Note: the PDK is modified. The flow below ran on IHP SG13G2 with a modified .lib file, in which the cells' delays, pin capacitances and power were randomly rescaled. The results are therefore not those of the original IHP SG13G2. The other PDK files (.lef, .gds, wire RC) are unchanged.

File: src/rtl/boot_loader_pkg.sv
// Shared state encodings, default frame marker and checksum helper for the boot loader.
package boot_loader_pkg;

  typedef enum logic [3:0] {
    ST_IDLE   = 4'd0,
    ST_ADDR_H = 4'd1,
    ST_ADDR_L = 4'd2,
    ST_LEN_H  = 4'd3,
    ST_LEN_L  = 4'd4,
    ST_DATA   = 4'd5,
    ST_CSUM   = 4'd6,
    ST_DONE   = 4'd7,
    ST_ERR    = 4'd8
  } boot_state_t;

  localparam logic [7:0] DEFAULT_SYNC_BYTE = 8'hA5;

  function automatic logic [7:0] csum_add(input logic [7:0] acc, input logic [7:0] b);
    return acc + b;
  endfunction

endpackage

File: src/rtl/boot_timeout.sv
// Down-counter that flags expiry after TIMEOUT_CYCLES clocks; runs from reset,
// reloads on start and stops for good on stop. Used only when BOOT_TIMEOUT_EN is defined.
module boot_timeout #(
  parameter int unsigned TIMEOUT_CYCLES = 1_929_000
) (
  input  logic clk,
  input  logic reset,
  input  logic start,
  input  logic stop,
  output logic expire
);

  localparam int W = $clog2(TIMEOUT_CYCLES + 1);
  localparam logic [W-1:0] LOAD = W'(TIMEOUT_CYCLES);

  logic [W-1:0] count;
  logic         running;

  // Count down while running; a stop freezes the counter until the next start or reset.
  always_ff @(posedge clk or posedge reset) begin
    if (reset) begin
      count   <= LOAD;
      running <= 1'b1;
    end else if (start) begin
      count   <= LOAD;
      running <= 1'b1;
    end else if (stop) begin
      running <= 1'b0;
    end else if (running && (count != {W{1'b0}})) begin
      count <= count - W'(1);
    end
  end

  assign expire = running && (count == W'(1));

endmodule

File: src/rtl/boot_loader.sv
// Frame receiver that loads a program image into memory and holds the CPU until a good checksum.
// Optional feature: define BOOT_TIMEOUT_EN to release the CPU when no SYNC arrives in time.
module boot_loader
  import boot_loader_pkg::*;
#(
  parameter logic [7:0]  SYNC_BYTE      = DEFAULT_SYNC_BYTE,
  parameter int unsigned TIMEOUT_CYCLES = 1_929_000
) (
  input  logic        clk,
  input  logic        reset,
  input  logic [7:0]  rx_data,
  input  logic        rx_valid,
  output logic [15:0] mem_addr,
  output logic [7:0]  mem_wr_data,
  output logic        mem_wr_en,
  output logic        cpu_hold,
  output logic        boot_done,
  output logic        boot_err
);

  boot_state_t state;
  boot_state_t next_state;

  logic [15:0] addr_q;
  logic [15:0] len_q;
  logic [7:0]  csum_q;
  logic        is_sync;
  logic        sync_in_idle;
  logic        timeout_expire;
  logic        enter_done;
  logic        enter_err;

  assign is_sync      = rx_valid && (rx_data == SYNC_BYTE);
  assign sync_in_idle = is_sync && (state == ST_IDLE);

`ifdef BOOT_TIMEOUT_EN
  boot_timeout #(
    .TIMEOUT_CYCLES(TIMEOUT_CYCLES)
  ) u_timeout (
    .clk    (clk),
    .reset  (reset),
    .start  (1'b0),
    .stop   (sync_in_idle),
    .expire (timeout_expire)
  );
`else
  // No timeout in this build; the parameter is only referenced to keep the interface uniform.
  assign timeout_expire = 1'b0 & (TIMEOUT_CYCLES == 32'd0);
`endif

  // State register.
  always_ff @(posedge clk or posedge reset) begin
    if (reset) begin
      state <= ST_IDLE;
    end else begin
      state <= next_state;
    end
  end

  // Next-state logic; only received bytes advance the frame, except the idle timeout.
  always_comb begin
    next_state = state;
    case (state)
      ST_IDLE: begin
        if (is_sync) begin
          next_state = ST_ADDR_H;
        end else if (timeout_expire) begin
          next_state = ST_DONE;
        end else begin
          next_state = ST_IDLE;
        end
      end
      ST_ADDR_H: next_state = rx_valid ? ST_ADDR_L : ST_ADDR_H;
      ST_ADDR_L: next_state = rx_valid ? ST_LEN_H  : ST_ADDR_L;
      ST_LEN_H:  next_state = rx_valid ? ST_LEN_L  : ST_LEN_H;
      ST_LEN_L: begin
        if (rx_valid) begin
          next_state = ({len_q[15:8], rx_data} == 16'd0) ? ST_CSUM : ST_DATA;
        end else begin
          next_state = ST_LEN_L;
        end
      end
      ST_DATA: begin
        if (rx_valid && (len_q == 16'd1)) begin
          next_state = ST_CSUM;
        end else begin
          next_state = ST_DATA;
        end
      end
      ST_CSUM: begin
        if (rx_valid) begin
          next_state = (rx_data == csum_q) ? ST_DONE : ST_ERR;
        end else begin
          next_state = ST_CSUM;
        end
      end
      ST_DONE: next_state = ST_DONE;
      ST_ERR:  next_state = is_sync ? ST_ADDR_H : ST_ERR;
      default: next_state = ST_IDLE;
    endcase
  end

  assign enter_done = (next_state == ST_DONE) && (state != ST_DONE);
  assign enter_err  = (next_state == ST_ERR)  && (state != ST_ERR);

  // Frame datapath: header latches, checksum accumulator and the registered write port.
  always_ff @(posedge clk or posedge reset) begin
    if (reset) begin
      addr_q      <= 16'h0000;
      len_q       <= 16'h0000;
      csum_q      <= 8'h00;
      mem_addr    <= 16'h0000;
      mem_wr_data <= 8'h00;
      mem_wr_en   <= 1'b0;
    end else begin
      mem_wr_en <= 1'b0;
      if (rx_valid) begin
        case (state)
          ST_IDLE, ST_ERR: begin
            if (is_sync) begin
              csum_q <= 8'h00;
            end
          end
          ST_ADDR_H: begin
            addr_q[15:8] <= rx_data;
            csum_q       <= csum_add(csum_q, rx_data);
          end
          ST_ADDR_L: begin
            addr_q[7:0] <= rx_data;
            csum_q      <= csum_add(csum_q, rx_data);
          end
          ST_LEN_H: begin
            len_q[15:8] <= rx_data;
            csum_q      <= csum_add(csum_q, rx_data);
          end
          ST_LEN_L: begin
            len_q[7:0] <= rx_data;
            csum_q     <= csum_add(csum_q, rx_data);
          end
          ST_DATA: begin
            mem_wr_en   <= 1'b1;
            mem_addr    <= addr_q;
            mem_wr_data <= rx_data;
            addr_q      <= addr_q + 16'd1;
            len_q       <= len_q - 16'd1;
            csum_q      <= csum_add(csum_q, rx_data);
          end
          default: begin
          end
        endcase
      end
    end
  end

  // Status flags: done is sticky until reset, error clears on the retry SYNC.
  always_ff @(posedge clk or posedge reset) begin
    if (reset) begin
      cpu_hold  <= 1'b1;
      boot_done <= 1'b0;
      boot_err  <= 1'b0;
    end else begin
      if (enter_done) begin
        boot_done <= 1'b1;
        cpu_hold  <= 1'b0;
      end
      if (enter_err) begin
        boot_err <= 1'b1;
      end else if ((state == ST_ERR) && is_sync) begin
        boot_err <= 1'b0;
      end
    end
  end

endmodule

File: config.mk
export PLATFORM = ihp-sg13g2
export DESIGN_NAME = boot_loader
export DESIGN_NICKNAME = d
export VERILOG_FILES = /design/src/rtl/boot_loader_pkg.sv /design/src/rtl/boot_timeout.sv /design/src/rtl/boot_loader.sv
export SDC_FILE = /design/constraint.sdc
export NUM_CORES = 1
export LEC_CHECK = 0
export ABC_AREA = 1
export BUFFER_PORTS_ARGS = -buffer_cell sg13g2_buf_2
export CAP_MARGIN = 40
export CORE_MARGIN = 20
export CORE_UTILIZATION = 35
export CTS_CLUSTER_SIZE = 6
export DETAILED_ROUTE_END_ITERATION = 8
export GPL_TIMING_DRIVEN = 0
export LIB_FILES = /design/modified/sg13g2_stdcell_typ_1p20V_25C.lib
export PLACE_DENSITY = 0.55
export SETUP_SLACK_MARGIN = 0.05
export SLEW_MARGIN = 20
export SYNTH_ARGS = -nofsm -noshare
export SYNTH_HDL_FRONTEND = slang
export SYNTH_SLANG_ARGS = --single-unit
File: constraint.sdc
create_clock -name clk -period 2.66 [get_ports clk]
set_input_delay 0.399 -clock clk [delete_from_list [all_inputs] [get_ports clk]]
set_output_delay 0.399 -clock clk [all_outputs]
set_load 0.01 [all_outputs]
File: ihp-sg13g2_excerpts/config.mk
# Some lines of ihp-sg13g2/config.mk
# A value set with ?= is a default, which the design's own settings replace.
export DONT_USE_CELLS += \
sg13g2_lgcp_1 \
sg13g2_sighold \
sg13g2_slgcp_1 \
sg13g2_dfrbp_2
export MIN_ROUTING_LAYER    ?= Metal2
export MAX_ROUTING_LAYER    ?= Metal5
File: ihp-sg13g2_excerpts/tech.lef
# Some lines of ihp-sg13g2/lef/sg13g2_tech.lef
LAYER Metal2
  TYPE ROUTING ;
  DIRECTION VERTICAL ;
  PITCH 0.48 ;
  WIDTH 0.20 ;
END Metal2
LAYER Metal3
  TYPE ROUTING ;
  DIRECTION HORIZONTAL ;
  PITCH 0.42 ;
  WIDTH 0.20 ;
END Metal3
LAYER Metal4
  TYPE ROUTING ;
  DIRECTION VERTICAL ;
  PITCH 0.48 ;
  WIDTH 0.20 ;
END Metal4
LAYER Metal5
  TYPE ROUTING ;
  DIRECTION HORIZONTAL ;
  PITCH 0.42 ;
  WIDTH 0.20 ;
END Metal5
# Some lines of ihp-sg13g2/lef/sg13g2_stdcell.lef
SITE CoreSite
  CLASS CORE ;
  SIZE 0.48 BY 3.78 ;
END CoreSite
File: ihp-sg13g2_excerpts/setRC.tcl
# Some lines of ihp-sg13g2/setRC.tcl
# Resistance in kohm and capacitance in pF, per um of wire. Final timing uses extracted values instead.
set_layer_rc -layer Metal2 -resistance 2.53519E-03 -capacitance 1.69121E-04
set_layer_rc -layer Metal3 -resistance 1.54329E-03 -capacitance 1.82832E-04
set_layer_rc -layer Metal4 -resistance 6.31424E-04 -capacitance 1.66454E-04
set_layer_rc -layer Metal5 -resistance 6.84051E-04 -capacitance 8.57431E-05
set_wire_rc -signal -resistance 2.07259E-03 -capacitance 1.73072E-04
set_wire_rc -clock -resistance 2.48603E-03 -capacitance 1.44812E-04
File: ihp-sg13g2_excerpts/modified/cells.lib
/* Modified .lib (not the original IHP SG13G2 values) */
/* Excerpt of the modified library that the flow read. It holds, for a selection of cell families,
   the type with the most total area after synthesis of the first run. Some cells of the worst setup
   path after layout of the first run are included. Delay tables are given for some arcs of that
   path, cut to the rows and columns near its slews and loads. Further tables are examples, with
   their first few index points only. Other cells, attributes and tables are omitted. */
/* /design/modified/sg13g2_stdcell_typ_1p20V_25C.lib (modified) */
library (sg13g2_stdcell_typ_1p20V_25C) {
  delay_model : table_lookup;
  capacitive_load_unit (1,pf);
  leakage_power_unit : "1pW";
  time_unit : "1ns";
  voltage_unit : "1V";
  input_threshold_pct_fall : 50;
  input_threshold_pct_rise : 50;
  nom_voltage : 1.2;
  output_threshold_pct_fall : 50;
  output_threshold_pct_rise : 50;
  slew_lower_threshold_pct_fall : 20;
  slew_lower_threshold_pct_rise : 20;
  slew_upper_threshold_pct_fall : 80;
  slew_upper_threshold_pct_rise : 80;
  power_lut_template (POWER_7x7ds1) {
    variable_1 : input_transition_time;
    variable_2 : total_output_net_capacitance;
  }
  lu_table_template (TIMING_DELAY_7x7ds1) {
    variable_1 : input_net_transition;
    variable_2 : total_output_net_capacitance;
  }
  power_lut_template (passive_POWER_7x1ds1) {
    variable_1 : input_transition_time;
  }
  cell (sg13g2_a21oi_1) {
    area : 9.072;
    cell_leakage_power : 73.2653;
    pin (Y) {
      direction : "output";
      function : "!((A1*A2)+B1)";
    }
    pin (A1) {
      direction : "input";
      capacitance : 0.00280295;
    }
    pin (A2) {
      direction : "input";
      capacitance : 0.00283603;
    }
    pin (B1) {
      direction : "input";
      capacitance : 0.00267681;
    }
  }
  cell (sg13g2_a21oi_2) {
    area : 14.5152;
    pin (Y) {
      direction : "output";
      function : "!((A1*A2)+B1)";
      timing () {
        related_pin : "A1";
        timing_sense : negative_unate;
        timing_type : combinational;
        cell_rise (TIMING_DELAY_7x7ds1) {
          index_1 ("0.0966, 0.174");
          index_2 ("0.001, 0.0468");
          values ( \
            "0.112387, 0.352191", \
            "0.134, 0.397495" \
          );
        }
      }
    }
    pin (A1) {
      direction : "input";
      capacitance : 0.00540613;
    }
    pin (A2) {
      direction : "input";
      capacitance : 0.00565466;
    }
    pin (B1) {
      direction : "input";
      capacitance : 0.0052453;
    }
  }
  cell (sg13g2_and3_1) {
    area : 12.7008;
    cell_leakage_power : 92.3971;
    pin (X) {
      direction : "output";
      function : "(A*B*C)";
      timing () {
        related_pin : "A";
        timing_sense : positive_unate;
        timing_type : combinational;
        cell_rise (TIMING_DELAY_7x7ds1) {
          index_1 ("0.0186, 0.0966, 0.174");
          index_2 ("0.001, 0.0234, 0.039");
          values ( \
            "0.175306, 0.322741, 0.408468", \
            "0.237315, 0.385745, 0.472035", \
            "0.282456, 0.433879, 0.520211" \
          );
        }
      }
    }
    pin (A) {
      direction : "input";
      capacitance : 0.00230751;
    }
    pin (B) {
      direction : "input";
      capacitance : 0.00228811;
    }
    pin (C) {
      direction : "input";
      capacitance : 0.00229546;
    }
  }
  cell (sg13g2_buf_1) {
    area : 7.2576;
    cell_leakage_power : 63.9839;
    pin (X) {
      direction : "output";
      function : "A";
    }
    pin (A) {
      direction : "input";
      capacitance : 0.00178808;
    }
  }
  cell (sg13g2_buf_2) {
    area : 9.072;
    pin (X) {
      direction : "output";
      function : "A";
      timing () {
        related_pin : "A";
        timing_sense : positive_unate;
        timing_type : combinational;
        cell_fall (TIMING_DELAY_7x7ds1) {
          index_1 ("0.0966, 0.174, 0.3294");
          index_2 ("0.001, 0.0468, 0.078");
          values ( \
            "0.103168, 0.169758, 0.207094", \
            "0.128453, 0.197061, 0.23456", \
            "0.164124, 0.237776, 0.275213" \
          );
        }
      }
    }
    pin (A) {
      direction : "input";
      capacitance : 0.00206922;
    }
  }
  cell (sg13g2_dfrbpq_1) {
    area : 48.9888;
    cell_leakage_power : 495.201;
    pin (Q) {
      direction : "output";
      function : "IQ";
      timing () {
        related_pin : "CLK";
        timing_sense : non_unate;
        timing_type : rising_edge;
        cell_rise (TIMING_DELAY_7x7ds1) {
          index_1 ("0.0186, 0.0966");
          index_2 ("0.001, 0.0234");
          values ( \
            "0.306372, 0.43425", \
            "0.380011, 0.509016" \
          );
        }
      }
    }
    pin (CLK) {
      direction : "input";
      capacitance : 0.00243732;
      internal_power () {
        rise_power (passive_POWER_7x1ds1) {
          index_1 ("0.0186, 0.0966, 0.174");
          values ( \
            "0.0201052, 0.0194021, 0.0194502" \
          );
        }
      }
    }
    pin (D) {
      direction : "input";
      capacitance : 0.00124927;
    }
    pin (RESET_B) {
      direction : "input";
      capacitance : 0.00447626;
    }
    ff (IQ,IQN) {
      clear : "RESET_B'";
      clocked_on : "CLK";
      next_state : "D";
    }
  }
  cell (sg13g2_inv_1) {
    area : 5.4432;
    cell_leakage_power : 28.9815;
    pin (Y) {
      direction : "output";
      function : "!(A)";
    }
    pin (A) {
      direction : "input";
      capacitance : 0.00226529;
    }
  }
  cell (sg13g2_inv_2) {
    area : 7.2576;
    pin (Y) {
      direction : "output";
      function : "!(A)";
      timing () {
        related_pin : "A";
        timing_sense : negative_unate;
        timing_type : combinational;
        cell_fall (TIMING_DELAY_7x7ds1) {
          index_1 ("0.0966, 0.174, 0.3294");
          index_2 ("0.001, 0.0468, 0.078");
          values ( \
            "0.0554333, 0.189943, 0.251165", \
            "0.0695988, 0.244928, 0.316891", \
            "0.0873711, 0.327039, 0.419601" \
          );
        }
      }
    }
    pin (A) {
      direction : "input";
      capacitance : 0.00448316;
    }
  }
  cell (sg13g2_nand2_1) {
    area : 7.2576;
    cell_leakage_power : 78.8082;
    pin (Y) {
      direction : "output";
      function : "!(A*B)";
      timing () {
        related_pin : "A";
        timing_sense : negative_unate;
        timing_type : combinational;
        cell_rise (TIMING_DELAY_7x7ds1) {
          index_1 ("0.0186, 0.0966");
          index_2 ("0.001, 0.0234");
          values ( \
            "0.0327139, 0.125079", \
            "0.0629361, 0.186499" \
          );
        }
      }
      internal_power () {
        related_pin : "B";
        rise_power (POWER_7x7ds1) {
          index_1 ("0.0186, 0.0966, 0.174");
          index_2 ("0.001, 0.0234, 0.039");
          values ( \
            "0.00283886, 0.00305358, 0.00301766", \
            "0.00261685, 0.00285547, 0.00286303", \
            "0.00278616, 0.00276572, 0.00281973" \
          );
        }
      }
    }
    pin (A) {
      direction : "input";
      capacitance : 0.00225103;
    }
    pin (B) {
      direction : "input";
      capacitance : 0.00232293;
    }
  }
  cell (sg13g2_nor2_1) {
    area : 7.2576;
    cell_leakage_power : 70.485;
    pin (Y) {
      direction : "output";
      function : "!(A+B)";
      internal_power () {
        related_pin : "B";
        rise_power (POWER_7x7ds1) {
          index_1 ("0.0186, 0.0966");
          index_2 ("0.001, 0.0234, 0.039");
          values ( \
            "0.00307025, 0.00364451, 0.00364796", \
            "0.0029556, 0.00329636, 0.00334518" \
          );
        }
      }
    }
    pin (A) {
      direction : "input";
      capacitance : 0.00307109;
    }
    pin (B) {
      direction : "input";
      capacitance : 0.00294825;
    }
  }
  cell (sg13g2_nor3_2) {
    area : 16.3296;
    pin (Y) {
      direction : "output";
      function : "!(A+B+C)";
      timing () {
        related_pin : "C";
        timing_sense : negative_unate;
        timing_type : combinational;
        cell_rise (TIMING_DELAY_7x7ds1) {
          index_1 ("0.0186, 0.0966");
          index_2 ("0.001, 0.0468, 0.078");
          values ( \
            "0.0601873, 0.329584, 0.507987", \
            "0.0903856, 0.367691, 0.547026" \
          );
        }
      }
    }
    pin (A) {
      direction : "input";
      capacitance : 0.00581729;
    }
    pin (B) {
      direction : "input";
      capacitance : 0.00580932;
    }
    pin (C) {
      direction : "input";
      capacitance : 0.00562757;
    }
  }
  cell (sg13g2_o21ai_1) {
    area : 9.072;
    cell_leakage_power : 74.7176;
    pin (Y) {
      direction : "output";
      function : "!((A1+A2)*B1)";
      timing () {
        related_pin : "A1";
        timing_sense : negative_unate;
        timing_type : combinational;
        cell_rise (TIMING_DELAY_7x7ds1) {
          index_1 ("0.0186, 0.0966, 0.174");
          index_2 ("0.001, 0.0234");
          values ( \
            "0.098257, 0.328732", \
            "0.140162, 0.376367", \
            "0.167409, 0.417135" \
          );
        }
      }
    }
    pin (A1) {
      direction : "input";
      capacitance : 0.00377614;
    }
    pin (A2) {
      direction : "input";
      capacitance : 0.00374147;
    }
    pin (B1) {
      direction : "input";
      capacitance : 0.00359479;
    }
  }
  cell (sg13g2_xor2_1) {
    area : 14.5152;
    cell_leakage_power : 109.042;
    pin (X) {
      direction : "output";
      function : "(A^B)";
      timing () {
        related_pin : "A";
        timing_sense : non_unate;
        timing_type : combinational;
        cell_rise (TIMING_DELAY_7x7ds1) {
          index_1 ("0.0186, 0.0966, 0.174");
          index_2 ("0.001, 0.0234, 0.039");
          values ( \
            "0.0757568, 0.24596, 0.362533", \
            "0.112668, 0.288659, 0.405611", \
            "0.135257, 0.324603, 0.442533" \
          );
        }
      }
    }
    pin (A) {
      direction : "input";
      capacitance : 0.00660706;
    }
    pin (B) {
      direction : "input";
      capacitance : 0.00590595;
    }
  }
}
The following results are with the modified .lib, not the original.
# Word-level counts from Yosys, hierarchy flattened
# Index checks and enable logic that the tools add are counted.
# W data, S select, Z words.
dict set report word_totals {
  ff_bits 72
  inputBits 11
  out_inout_bits 28
  word_cells 73
}
dict set report op_classes {
  add_sub_neg 3
  n_eq_ne 16
  mux 21
  n_reduce_logical 21
}
# op count
set op_table {}
lappend op_table {{$pmux W8 S2} 5}
lappend op_table {{$pmux W4 S9} 1}
lappend op_table {{$eq A4 B3 Y1 const B} 5}
lappend op_table {{$add A16 B1 Y16 const B} 1}
lappend op_table {{$eq A16 B1 Y1 const B} 1}
lappend op_table {{$logic_not A16 Y1} 1}
lappend op_table {{$sub A16 B1 Y16 const B} 1}
lappend op_table {{$mux W4} 3}
lappend op_table {{$reduce_bool A2 Y1} 6}
lappend op_table {{$reduce_and A2 Y1} 5}
lappend op_table {{$add A8 B8 Y8} 1}
lappend op_table {{$eq A4 B2 Y1 const B} 2}
lappend op_table {{$eq A4 B4 Y1 const B} 2}
lappend op_table {{$eq A8 B8 Y1} 1}
lappend op_table {{$eq A8 B8 Y1 const B} 1}
lappend op_table {{$mux W2} 4}
lappend op_table {{$mux W8} 1}
lappend op_table {{$mux W1} 6}
lappend op_table {{$logic_and A1 B1 Y1} 5}
lappend op_table {{$reduce_or A5 Y1} 1}
lappend op_table {{$eq A4 B1 Y1 const B} 1}
lappend op_table {{$logic_not A4 Y1} 1}
lappend op_table {{$ne A4 B3 Y1 const B} 1}
lappend op_table {{$ne A4 B4 Y1 const B} 1}
lappend op_table {{other kinds (4)} 4}

# Depth between registers and ports, before layout
# Gate-level depths: netlist of the first run.
dict set report logic_depth {
  depth_word 7
  ltp_mapped 16
  ltp_nobuf 15
}

# Worst setup path after synthesis of the first run
# No wires, ideal clock.
dict set report synth_timing {
  path_kind {flip-flop to flip-flop}
  from {register addr_q[0]}
  to {register addr_q[15]}
  setup_ns 0.236
  t_arrival_ns 1.950
  required_time_ns 2.424
  slack_ns 0.473
  path_stages_with_launch 12
  path_buffers 0
  synth_period_minus_slack_ns 2.187
  cell_sequence {dfrbpq_1 -> nand2_2 -> nor3_2 -> nand4_1 -> nor3_2 -> nand4_1 -> nor3_2 -> nand2_2 -> nand2_2 -> nor2b_2 -> nor2b_2 -> nor2b_2}
}
dict set report synth_via {
  elab_chain_cells 2
}
# item line
set synth_lines {}
lappend synth_lines {{from (decl)} boot_loader.sv:24} ;# logic [15:0] addr_q;
lappend synth_lines {{from (signal assigned)} boot_loader.sv:129} ;# addr_q[7:0] <= rx_data;
lappend synth_lines {{from (signal assigned)} boot_loader.sv:144} ;# addr_q <= addr_q + 16'd1;
lappend synth_lines {{$add A16 B1 Y16} boot_loader.sv:144}
lappend synth_lines {{$pmux W8 S2} boot_loader.sv:118} ;# case (state)
# No other way between the ends.
# A chain may end at the register's enable or synchronous reset.

# Worst setup path after layout of the first run
dict set report layout_timing {
  from {register addr_q[2]}
  to {register addr_q[14]}
}
# The elaborated chain is that of the path after synthesis.

# Cells and area after synthesis of the first run, for the excerpt's cell types
# cell count area_um2
set synth_cells_by_type {}
lappend synth_cells_by_type {dfrbpq_1 72 3527.2}
lappend synth_cells_by_type {nor2_1 77 558.8}
lappend synth_cells_by_type {nand2_1 67 486.3}
lappend synth_cells_by_type {a21oi_1 50 453.6}
lappend synth_cells_by_type {o21ai_1 42 381.0}
lappend synth_cells_by_type {inv_1 59 321.1}
lappend synth_cells_by_type {buf_1 18 130.6}
lappend synth_cells_by_type {xor2_1 8 116.1}
lappend synth_cells_by_type {nor3_2 4 65.3}
lappend synth_cells_by_type {inv_2 6 43.5}
lappend synth_cells_by_type {buf_2 2 18.1}
lappend synth_cells_by_type {a21oi_2 1 14.5}
lappend synth_cells_by_type {and3_1 1 12.7}
lappend synth_cells_by_type {{types not in the excerpt (17)} 87 908.9}
lappend synth_cells_by_type {{all cells} 494 7037.9}

# Slew, load and delay along the final worst setup path of the first run
# Loads are pin plus wire capacitance. Wire resistance can move a delay away from a plain table lookup.
dict set report layout_launch {
  path_kind {flip-flop to flip-flop}
  launch_clock_arrival_ns 0.2779
}
# cell arc edges wire_delay_in_ns input_transition_ns load_pF arc_delay_ns t_out_ns
set layout_arcs {}
lappend layout_arcs {dfrbpq_1 {CLK -> Q} {rise -> rise} 0.0000 0.0272 0.0184 0.4137 0.6916}
lappend layout_arcs {inv_2 {A -> Y} {rise -> fall} 0.0001 0.1613 0.0203 0.1381 0.8298}
lappend layout_arcs {nor3_2 {A -> Y} {fall -> rise} 0.0002 0.1008 0.0168 0.2172 1.0472}
lappend layout_arcs {nand4_1 {A -> Y} {rise -> fall} 0.0001 0.1848 0.0031 0.1763 1.2237}
lappend layout_arcs {buf_2 {A -> X} {fall -> fall} 0.0000 0.1392 0.0150 0.1377 1.3614}
lappend layout_arcs {nor3_2 {C -> Y} {fall -> rise} 0.0002 0.0408 0.0170 0.1634 1.5250}
lappend layout_arcs {nand4_1 {C -> Y} {rise -> fall} 0.0003 0.1843 0.0028 0.2021 1.7274}
lappend layout_arcs {buf_2 {A -> X} {fall -> fall} 0.0000 0.1189 0.0140 0.1294 1.8568}
lappend layout_arcs {nor3_2 {C -> Y} {fall -> rise} 0.0003 0.0385 0.0170 0.1627 2.0198}
lappend layout_arcs {inv_2 {A -> Y} {rise -> fall} 0.0003 0.1810 0.0075 0.0956 2.1157}
lappend layout_arcs {nand2_1 {A -> Y} {fall -> rise} 0.0000 0.0676 0.0038 0.0656 2.1813}
lappend layout_arcs {nand3_1 {A -> Y} {rise -> fall} 0.0000 0.0593 0.0063 0.1311 2.3124}
lappend layout_arcs {a21oi_2 {A1 -> Y} {fall -> rise} 0.0000 0.1181 0.0020 0.1235 2.4360}
dict set report layout_capture {
  t_arrival_ns 2.4360
  required_time_ns 2.6812
  slack_ns 0.2452
}

The following results are with the modified .lib, not the original.
==> impl_metrics.ini, run 1 <==
[status]
status = finished, violations left
failed_checks = max-fanout violations

[routing]
drcViolationCount = 0
routed_wl_um = 14700
drt_iter0_drc = 133
ant_nets = 0
routed_via_density = 5.97
drtPass1Iterations = 4
num_vias = 3469
wl_per_cell_um = 25.3

[yosys]
syn_avg_cell_area_um2 = 14.2
yosys_warnings = 1
ys_ff_latch = 72
syn_inst = 494
synth_top_flop_cell = dfrbpq_1
ys_types = 30
synth_nets = 505
synth_area_mm2 = 0.00704
ys_seq_area_share_pct = 50.1

[worst_setup_path]
timing.rr.end = addr_q[14]
crit_path_end_kind = flop
reg2reg_depth = 12
startpoint_type = flop
critical_path_class = flop to flop
cp.arrival_ns = 2.44
rrSetupSlack_ns = 0.25
r2r-start = addr_q[2]
cp.required_ns = 2.68
crit_fanout = 4

[grt]
overflow = 0
antenna_found_initial = 0
grt_pass1_wl_um = 23300
grt_pass1_vias = 3588
grt_max_degree = 17
grt_usage_pct = 6.14

[cells_and_area]
stdcell_count = 581
syn2layout_area_growth_pct = 19.1
seq_area_mm2 = 0.00353
final_common_cell = nor2_1
multiInputGateArea_mm2 = 0.00297
layout.nets = 586
diodes = 0
fillCellCount = 1196
layout-drive-gt1-share_pct = 15.7
layout_common_cells = 76 x nor2_1, 71 x dfrbpq_1, 65 x nand2_1

[cts]
cts_buffer_depth = 2
cts.sinks = 72
clk_latency_ns = 0.28
tritoncts = built
root_buffer = buf_8
cts_buffers = 17
htreeDepth = 4
hold_buffers = 0
clkSlewWorstSetupHoldPaths_ns = 0.03

[timing]
final.setup.tns_ns = 0
fin_crit_sh_pct = 90.8
finalCriticalPeriod_ns = 2.41
tightestPinTransition_ns = 0.383
fin_ws_ns = 0.245
timing.slew.headroom_pct = 84.7
drv_fanout = 1
maxSlewViolCount = 0
grt_setup_unrepaired = no
hold_viol_final = 0
clock_skew_ns = 0.00326
setup_violations = 0
fmaxAchievable_mhz = 414

[min_path]
holdCritPathClass = input pin to flop
hp-start = rx_data[0]
hold_depth = 3
holdPathEnd = mem_wr_data[0]

[place]
hpwlAfterDp_um = 11400
dp_slack_ns = -0.0669
numPortBuffers = 32
dpl.cell_count = 551
gp_congestion = 0.482

[power_and_ir_drop]
peakVddDrop_mv = 6.32
p_leak_nw = 521
p_per_area_mw_per_mm2 = 864

[floorplanning]
ios = 39
die_w_um = 182
die_area_mm2 = 0.0331
start_util_pct = 36.5
rows = 36
tap_cells = 0
core_mm2 = 0.0193
chipHeight_um = 182

[run]
drv_cap = 0
flip-flops by register name (all words and copies together), names as in the netlist:
register / count
addr_q: 16
mem_wr_data: 8
boot_err: 1
mem_addr: 16
len_q: 16
state: 4
mem_wr_en: 1
cpu_hold: 1
boot_done: 1
csum_q: 8
through the flow:
stage | cell area [µm²] | total power, mW | hold slack (ns) | util, %
finish | 8380 | 7.24 | 0.516 | 43.5
global route | 8380 | 7.49 | 0.526 | 43.5
CTS | 8310 | 7.25 | 0.504 | 43.1
detailed placement | 7510 | 5.24 | 0.523 | 39.0
global placement | 7330 | 5.20 | 0.517 | 38.0
floorplan | 7040 | 4.80 | 0.515 | -
logic make-up (layout without fill, tap and decap cells):
family | count (synthesis) | in the layout | synth area share, %
buffers and inverters | 88 | 175 | 8.04
AO/OA/AOI/OAI | 98 | 98 | 12.9
XOR/XNOR | 10 | 10 | 2.06
AND/OR/NAND/NOR | 226 | 226 | 26.9
flip-flops | 72 | 72 | 50.1
critical path, cell delays in order (launching register included):
cell and delay [ns]:
dfrbpq_1 0.41, inv_2 0.14, nor3_2 0.22, nand4_1 0.18, buf_2 0.14, nor3_2 0.16
nand4_1 0.20, buf_2 0.13, nor3_2 0.16, inv_2 0.10, nand2_1 0.07, nand3_1 0.13
a21oi_2 0.12
power breakdown:
part | internal, mW | total [mW] | switching (mW)
clock network | 1.67 | 2.01 | 0.335
registers | 3.80 | 3.96 | 0.156
logic | 0.651 | 1.27 | 0.624
what timing repair did:
item	in CTS	in global routing
gates resized for setup	0	12
pin swaps	2	4
setup endpoints to repair	2	33
setup buffers	1	4
final cells by class:
cell class | count | area share [%]
Buffer | 23 | 2.40
Inverter | 65 | 4.48
Multi-Input combinational cell | 334 | 35.4
Clock inverter | 8 | 0.519
Timing Repair Buffer | 62 | 6.19
Sequential cell | 72 | 42.1
Clock buffer | 17 | 8.94
per-layer routing:
layer / track usage (%) / up-vias / wire [µm]
Metal3: 10.3 / 62 / 6790
Metal5: 0 / - / 3
Metal4: 0.176 / 2 / 392
Metal1: - / 1831 / -
Metal2: 14.6 / 1574 / 7500
cells in the mapped netlist (all sizes together), types with 2 or more instances:
library cell	number	share of area, %
a21oi	51	6.7
a22oi	3	0.46
buf	23	2.9
dfrbpq	72	50
inv	65	5.2
nand2	72	7.7
nand2b	7	0.90
nand3	14	1.8
nand3b	3	0.54
nand4	5	0.77
nor2	79	8.2
nor2b	6	0.93
nor3	31	4.4
nor4	8	1.4
o21ai	42	5.4
xnor2	2	0.41
xor2	8	1.6
worst max-delay path by stage:
stage	end	from	cells after the start	slack, ns
2_1_floorplan	addr_q[15]	addr_q[0]	11	0.47
3_3_place_gp	csum_q[5]	rx_data[3]	10	-0.02
3_5_place_dp	csum_q[3]	rx_data[3]	10	-0.07
4_1_cts	addr_q[12]	state[2]	13	0.07
5_1_grt	csum_q[4]	state[1]	8	0.05
6_report	addr_q[14]	addr_q[2]	12	0.25
Note: power is estimated with default switching activity, not from simulation.
==> inputs of run 2 (changes only) <==
--- a/config.mk
+++ b/config.mk
@@ -14,7 +14,7 @@
 export DETAILED_ROUTE_END_ITERATION = 8
 export GPL_TIMING_DRIVEN = 0
 export LIB_FILES = /design/modified/sg13g2_stdcell_typ_1p20V_25C.lib
-export PLACE_DENSITY = 0.55
+export PLACE_DENSITY = 0.53
 export SETUP_SLACK_MARGIN = 0.05
 export SLEW_MARGIN = 20
 export SYNTH_ARGS = -nofsm -noshare
==> constraint.sdc (replaced) <==
create_clock -name clk -period 3 [get_ports clk]
set_input_delay 0.45 -clock clk [delete_from_list [all_inputs] [get_ports clk]]
set_output_delay 0.45 -clock clk [all_outputs]
set_load 0.01 [all_outputs]
The following results are with the modified .lib, not the original.
==> run 2 against run 1 <==
The flow still finishes with violations (max-fanout violations). Highest routed layer is now Metal4. Cell count is 0.69% lower. Largest cell class unchanged. Core utilization fell by 0.37 points. Total power decreased by 11%. Global-route usage increased by 0.12 points. Clock power down 11%. Die area did not move.
==> impl_metrics.ini, run 2 (synthesis results as in run 1) <==
[power_and_ir_drop]
p_seq_share_pct = 54.8
p_leak_nw = 521
switching_share_pct = 15.5
peakVddDrop_mv = 7.32
finalPower_mw = 6.41
switchingPower_uw = 992
combPwrFrac_pct = 17.4
p_per_area_mw_per_mm2 = 771
p_clk_share_pct = 27.8
intPower_mw = 5.42

[floorplanning]
ios = 39
core_mm2 = 0.0193
die_w_um = 182
tap_cells = 0
die_area_mm2 = 0.0331
rows = 36
chipHeight_um = 182
start_util_pct = 36.5

[routing]
drcViolationCount = 0
routed_via_density = 6.02
wl_per_cell_um = 25.6
route.metal3.wl_um = 6710
num_vias = 3474
ant_nets = 0
wirelength_metal2_um = 7670
routed_wl_um = 14800
drtPass1Iterations = 4
drt_iter0_drc = 139
wl_metal4_um = 368

[worst_setup_path]
slowest_delay_ns = 0.42
startpoint_type = flop
crit_fanout = 4
path_buf_inv = 2
critical_path_class = flop to flop
r2r-start = addr_q[0]
worstPathCellList = nand2_2 -> nor3_2 -> nand4_1 -> nor3_2 -> nand4_1 -> buf_1 -> nor3_2 -> inv_2 -> nand2_1 -> nand3_1 -> a21oi_2
cp.arrival_ns = 2.60
cp.required_ns = 3.02
crit_family = simple AND/OR/NAND/NOR gates
timing.rr.end = addr_q[14]
reg2reg_depth = 11
cp_slowest_cell = dfrbpq_1
cp_common_cell = nor3_2
rrSetupSlack_ns = 0.42
crit_path_end_kind = flop

[timing]
hold_viol_final = 0
clock_skew_ns = 0.0123
fmaxAchievable_mhz = 388
finalCriticalPeriod_ns = 2.58
maxSlewViolCount = 0
holdWs_ns = 0.531
setup_violations = 0
fin_crit_sh_pct = 85.8
tightestPinTransition_ns = 0.414
drv_fanout = 1
timing.slew.headroom_pct = 83.5
grt_setup_unrepaired = no

[grt]
grt_usage_pct = 6.27
metal2_usage_pct = 15.3
grt_max_degree = 17
overflow = 0
use_metal3_pct = 10.4
use_metal4_pct = 0
grt_pass1_vias = 3600
grt_pass1_wl_um = 23400
antenna_found_initial = 0
gr-max-usage-layer = Metal2

[cts]
clk_latency_ns = 0.29
cts_buffers = 17
cts.sinks = 72
clkSlewWorstSetupHoldPaths_ns = 0.03
tritoncts = built
cts_buffer_depth = 2
htreeDepth = 4
hold_buffers = 0
root_buffer = buf_8

[cells_and_area]
diodes = 0
syn2layout_area_growth_pct = 18.1
final_common_cell = nor2_1
layout_common_cells = 77 x nor2_1, 72 x dfrbpq_1, 67 x nand2_1
layout.nets = 582
reg_top3 = addr_q x16, len_q x16, mem_addr x16
layout-drive-gt1-share_pct = 13.5

[min_path]
hold_depth = 1
holdCritPathClass = flop to flop
hp-start = boot_done
holdPathEnd = boot_done

[run]
drv_cap = 0

[status]
failed_checks = max-fanout violations
status = finished, violations left

[place]
numPortBuffers = 32
hpwlAfterDp_um = 11500
gp_congestion = 0.477
-- run 2: per-stage QoR --
stage                     area, µm²  cells  utilization, %  setup TNS [ns]  worst slack, ns
final                          8310    577            43.1               0            0.425
after detailed placement       7510    551            39.0               0            0.267
after floorplan                7040    494               -               0           0.0713
after CTS                      8300    576            43.1               0            0.311
after global routing           8310    577            43.1               0           0.0934
after global placement         7330    526            38.0          -74.48            -1.05
-- run 2: worst max-delay path by stage --
stage	startpoint	to	slack (ns)	cells past startpoint
after detailed placement	rx_data[4]	csum_q[2]	0.27	10
after global routing	state[2]	addr_q[6]	0.09	13
after floorplan	reset	addr_q[0]	0.07	1
after global placement	reset	len_q[1]	-1.05	2
after CTS	state[2]	addr_q[6]	0.31	13
final	addr_q[0]	addr_q[14]	0.42	11
-- run 2: final cells by class --
| class | instances | area (µm²) |
|---|---|---|
| buffer | 23 | 201 |
| clock buffer | 17 | 749 |
| clock inverter | 8 | 43.5 |
| fill | 1209 | 11000 |
| inverter | 65 | 367 |
| multi-input combinational | 334 | 2940 |
| sequential | 72 | 3530 |
| timing repair buffer | 58 | 481 |
-- run 2: power groups by stage --
stage | sequential (mW) | combinational, mW | clock (mW)
finish | 3.51 | 1.12 | 1.78
CTS | 3.51 | 1.12 | 1.81
global placement | 3.55 | 1.08 | 0
global route | 3.54 | 1.25 | 1.85
detailed placement | 3.53 | 1.12 | 0
floorplan | 3.55 | 0.717 | 0
-- run 2: per-layer routing --
metal / vias up / part of all wire (%)
Metal5: - / 0
Metal4: 0 / 2.5
Metal3: 49 / 45
Metal2: 1599 / 52
Metal1: 1826 / -
-- run 2: repair_timing --
item,4_1_cts,5_1_grt
resized for setup,0,2
setup buffers,0,1
setup endpoints to repair,0,4
==> inputs of run 3 (changes only) <==
--- a/config.mk
+++ b/config.mk
@@ -15,6 +15,7 @@
 export GPL_TIMING_DRIVEN = 0
 export LIB_FILES = /design/modified/sg13g2_stdcell_typ_1p20V_25C.lib
 export PLACE_DENSITY = 0.53
+export RECOVER_POWER = 100
 export SETUP_SLACK_MARGIN = 0.05
 export SLEW_MARGIN = 20
 export SYNTH_ARGS = -nofsm -noshare
The following results are with the modified .lib, not the original.
==> run 3 against run 2 <==
The flow still finishes with violations (max-fanout violations). Sequential share of layout area is 0.40 points higher. Setup slack worse by 0.046 ns. Total power is 0.93% lower. Via count is 1.0% higher. Clock power hardly changed. Cell count stayed put. Cell area is 0.94% lower. Die area stayed put. Routed wire length hardly changed. Count of clock-buffer cells in the layout stayed put. Hold slack worse by 0.0029 ns. Critical path depth is 1 higher. Critical path type unchanged. Critical endpoint is now addr_q[5].
==> impl_metrics.ini, run 3 (synthesis results as in run 1) <==
[cells_and_area]
layout-drive-gt1-share_pct = 7.80
syn2layout_area_growth_pct = 17.0
fillCellCount = 1224
layout.nets = 582
layout_common_cells = 78 x nor2_1, 73 x buf_1, 72 x dfrbpq_1
reg_top3 = addr_q x16, len_q x16, mem_addr x16
final_common_cell = nor2_1
diodes = 0

[power_and_ir_drop]
intPower_mw = 5.36
p_per_area_mw_per_mm2 = 771
combPwrFrac_pct = 16.7
p_clk_share_pct = 28.1
switching_share_pct = 15.6
peakVddDrop_mv = 5.67
switchingPower_uw = 989
p_leak_nw = 522
p_seq_share_pct = 55.2

[routing]
drcViolationCount = 0
ant_nets = 0
num_vias = 3510
wirelength_metal2_um = 7790
drtPass1Iterations = 4
routed_wl_um = 14700
route.metal3.wl_um = 6690
routed_via_density = 6.08
wl_per_cell_um = 25.6
wl_metal4_um = 265
drt_iter0_drc = 113

[timing]
holdWs_ns = 0.528
grt_setup_unrepaired = no
setup_violations = 0
clock_skew_ns = 0.0115
maxSlewViolCount = 0
fmaxAchievable_mhz = 382
fin_crit_sh_pct = 87.4
final.setup.tns_ns = 0
drv_fanout = 1
timing.slew.headroom_pct = 83.6
hold_viol_final = 0
finalCriticalPeriod_ns = 2.62
tightestPinTransition_ns = 0.410

[status]
failed_checks = max-fanout violations
status = finished, violations left

[floorplanning]
die_w_um = 182
tap_cells = 0
chipHeight_um = 182
die_area_mm2 = 0.0331
ios = 39
rows = 36
start_util_pct = 36.5
core_mm2 = 0.0193

[cts]
cts_buffer_depth = 2
tritoncts = built
cts.sinks = 72
root_buffer = buf_8
htreeDepth = 4
clk_latency_ns = 0.29
cts_buffers = 17
clkSlewWorstSetupHoldPaths_ns = 0.03

[worst_setup_path]
crit_fanout = 8
critical_path_class = flop to flop
cp.arrival_ns = 2.64
crit_path_end_kind = flop
cp.required_ns = 3.02
reg2reg_depth = 12
startpoint_type = flop

[grt]
overflow = 0
grt_pass1_vias = 3600
grt_max_degree = 17
grt_usage_pct = 6.27
antenna_found_initial = 0
grt_pass1_wl_um = 23400

[min_path]
holdCritPathClass = flop to flop
hold_depth = 1

[place]
numPortBuffers = 32
hpwlAfterDp_um = 11500
gp_congestion = 0.477

[run]
drv_cap = 0
run 3: changes by cell type in the layout (fill, tap and decap cells not counted):
cell / previous run / this run
nor2_1: 77 / 78
nor2_2: 2 / 1
buf_2: 35 / 6
nor4_2: 1 / 0
buf_4: 2 / 1
nand2_2: 5 / 4
nor4_1: 7 / 8
buf_1: 43 / 73
nand2_1: 67 / 68
run 3: per-layer routing:
metal	vias up	track usage [%]	part of all wire (%)
Metal2	1631	15.3	53
Metal5	-	0	0.014
Metal1	1825	-	-
Metal4	2	0	1.8
Metal3	52	10.4	45
run 3: critical path, cell delays in order, from the launching register on:
cell      delay [ns]
dfrbpq_1        0.34
buf_1           0.15
inv_1           0.10
nor2_1          0.15
nand2_1         0.18
nor2_1          0.30
inv_1           0.27
nand2_1         0.22
inv_1           0.14
buf_1           0.11
buf_1           0.15
nor3_1          0.17
a21oi_1         0.09
run 3: final timing paths:
| kind | start | end | slack (ns) |
|---|---|---|---|
| max in group asynchronous | reset | len_q[15] | 1.83 |
| min in group asynchronous | reset | mem_addr[15] | 0.79 |
| max | state[2] | addr_q[5] | 0.38 |
| min | boot_done | boot_done | 0.53 |
| max reg2reg | state[2] | addr_q[5] | 0.38 |
| min reg2reg | boot_done | boot_done | 0.53 |
run 3: what timing repair did:
item                                    4_1_cts  5_1_grt
resized for setup                             0        2
endpoints found under the setup margin        0        4
setup buffers                                 0        1
hold buffers                                  0        0
run 3: layout make-up:
type | instances | area [µm²] | share of cell area (%)
plain buffers | 23 | 192 | 2.34
clock buffers | 17 | 749 | 9.10
multi-input cells | 334 | 2930 | 35.5
repair buffers | 58 | 430 | 5.22
flip-flops and latches | 72 | 3530 | 42.8
inverters | 65 | 367 | 4.45
clock inverters | 8 | 43.5 | 0.529
run 3: through the flow:
step | worst slack (ns) | util (%) | power, mW | cells | area (µm²)
detailed placement | 0.267 | 39.0 | 4.65 | 551 | 7510
finish | 0.379 | 42.7 | 6.35 | 577 | 8240
global placement | -1.05 | 38.0 | 4.63 | 526 | 7330
CTS | 0.311 | 43.1 | 6.44 | 576 | 8300
global route | 0.0645 | 42.7 | 6.59 | 577 | 8240
floorplan | 0.0713 | - | 4.26 | 494 | 7040
run 3: power groups by stage:
stage | Sequential, mW | Clock [mW] | Combinational (mW)
2_1_floorplan | 3.55 | 0 | 0.717
3_3_place_gp | 3.55 | 0 | 1.08
3_5_place_dp | 3.53 | 0 | 1.12
4_1_cts | 3.51 | 1.81 | 1.12
5_1_grt | 3.54 | 1.85 | 1.20
6_report | 3.51 | 1.78 | 1.06
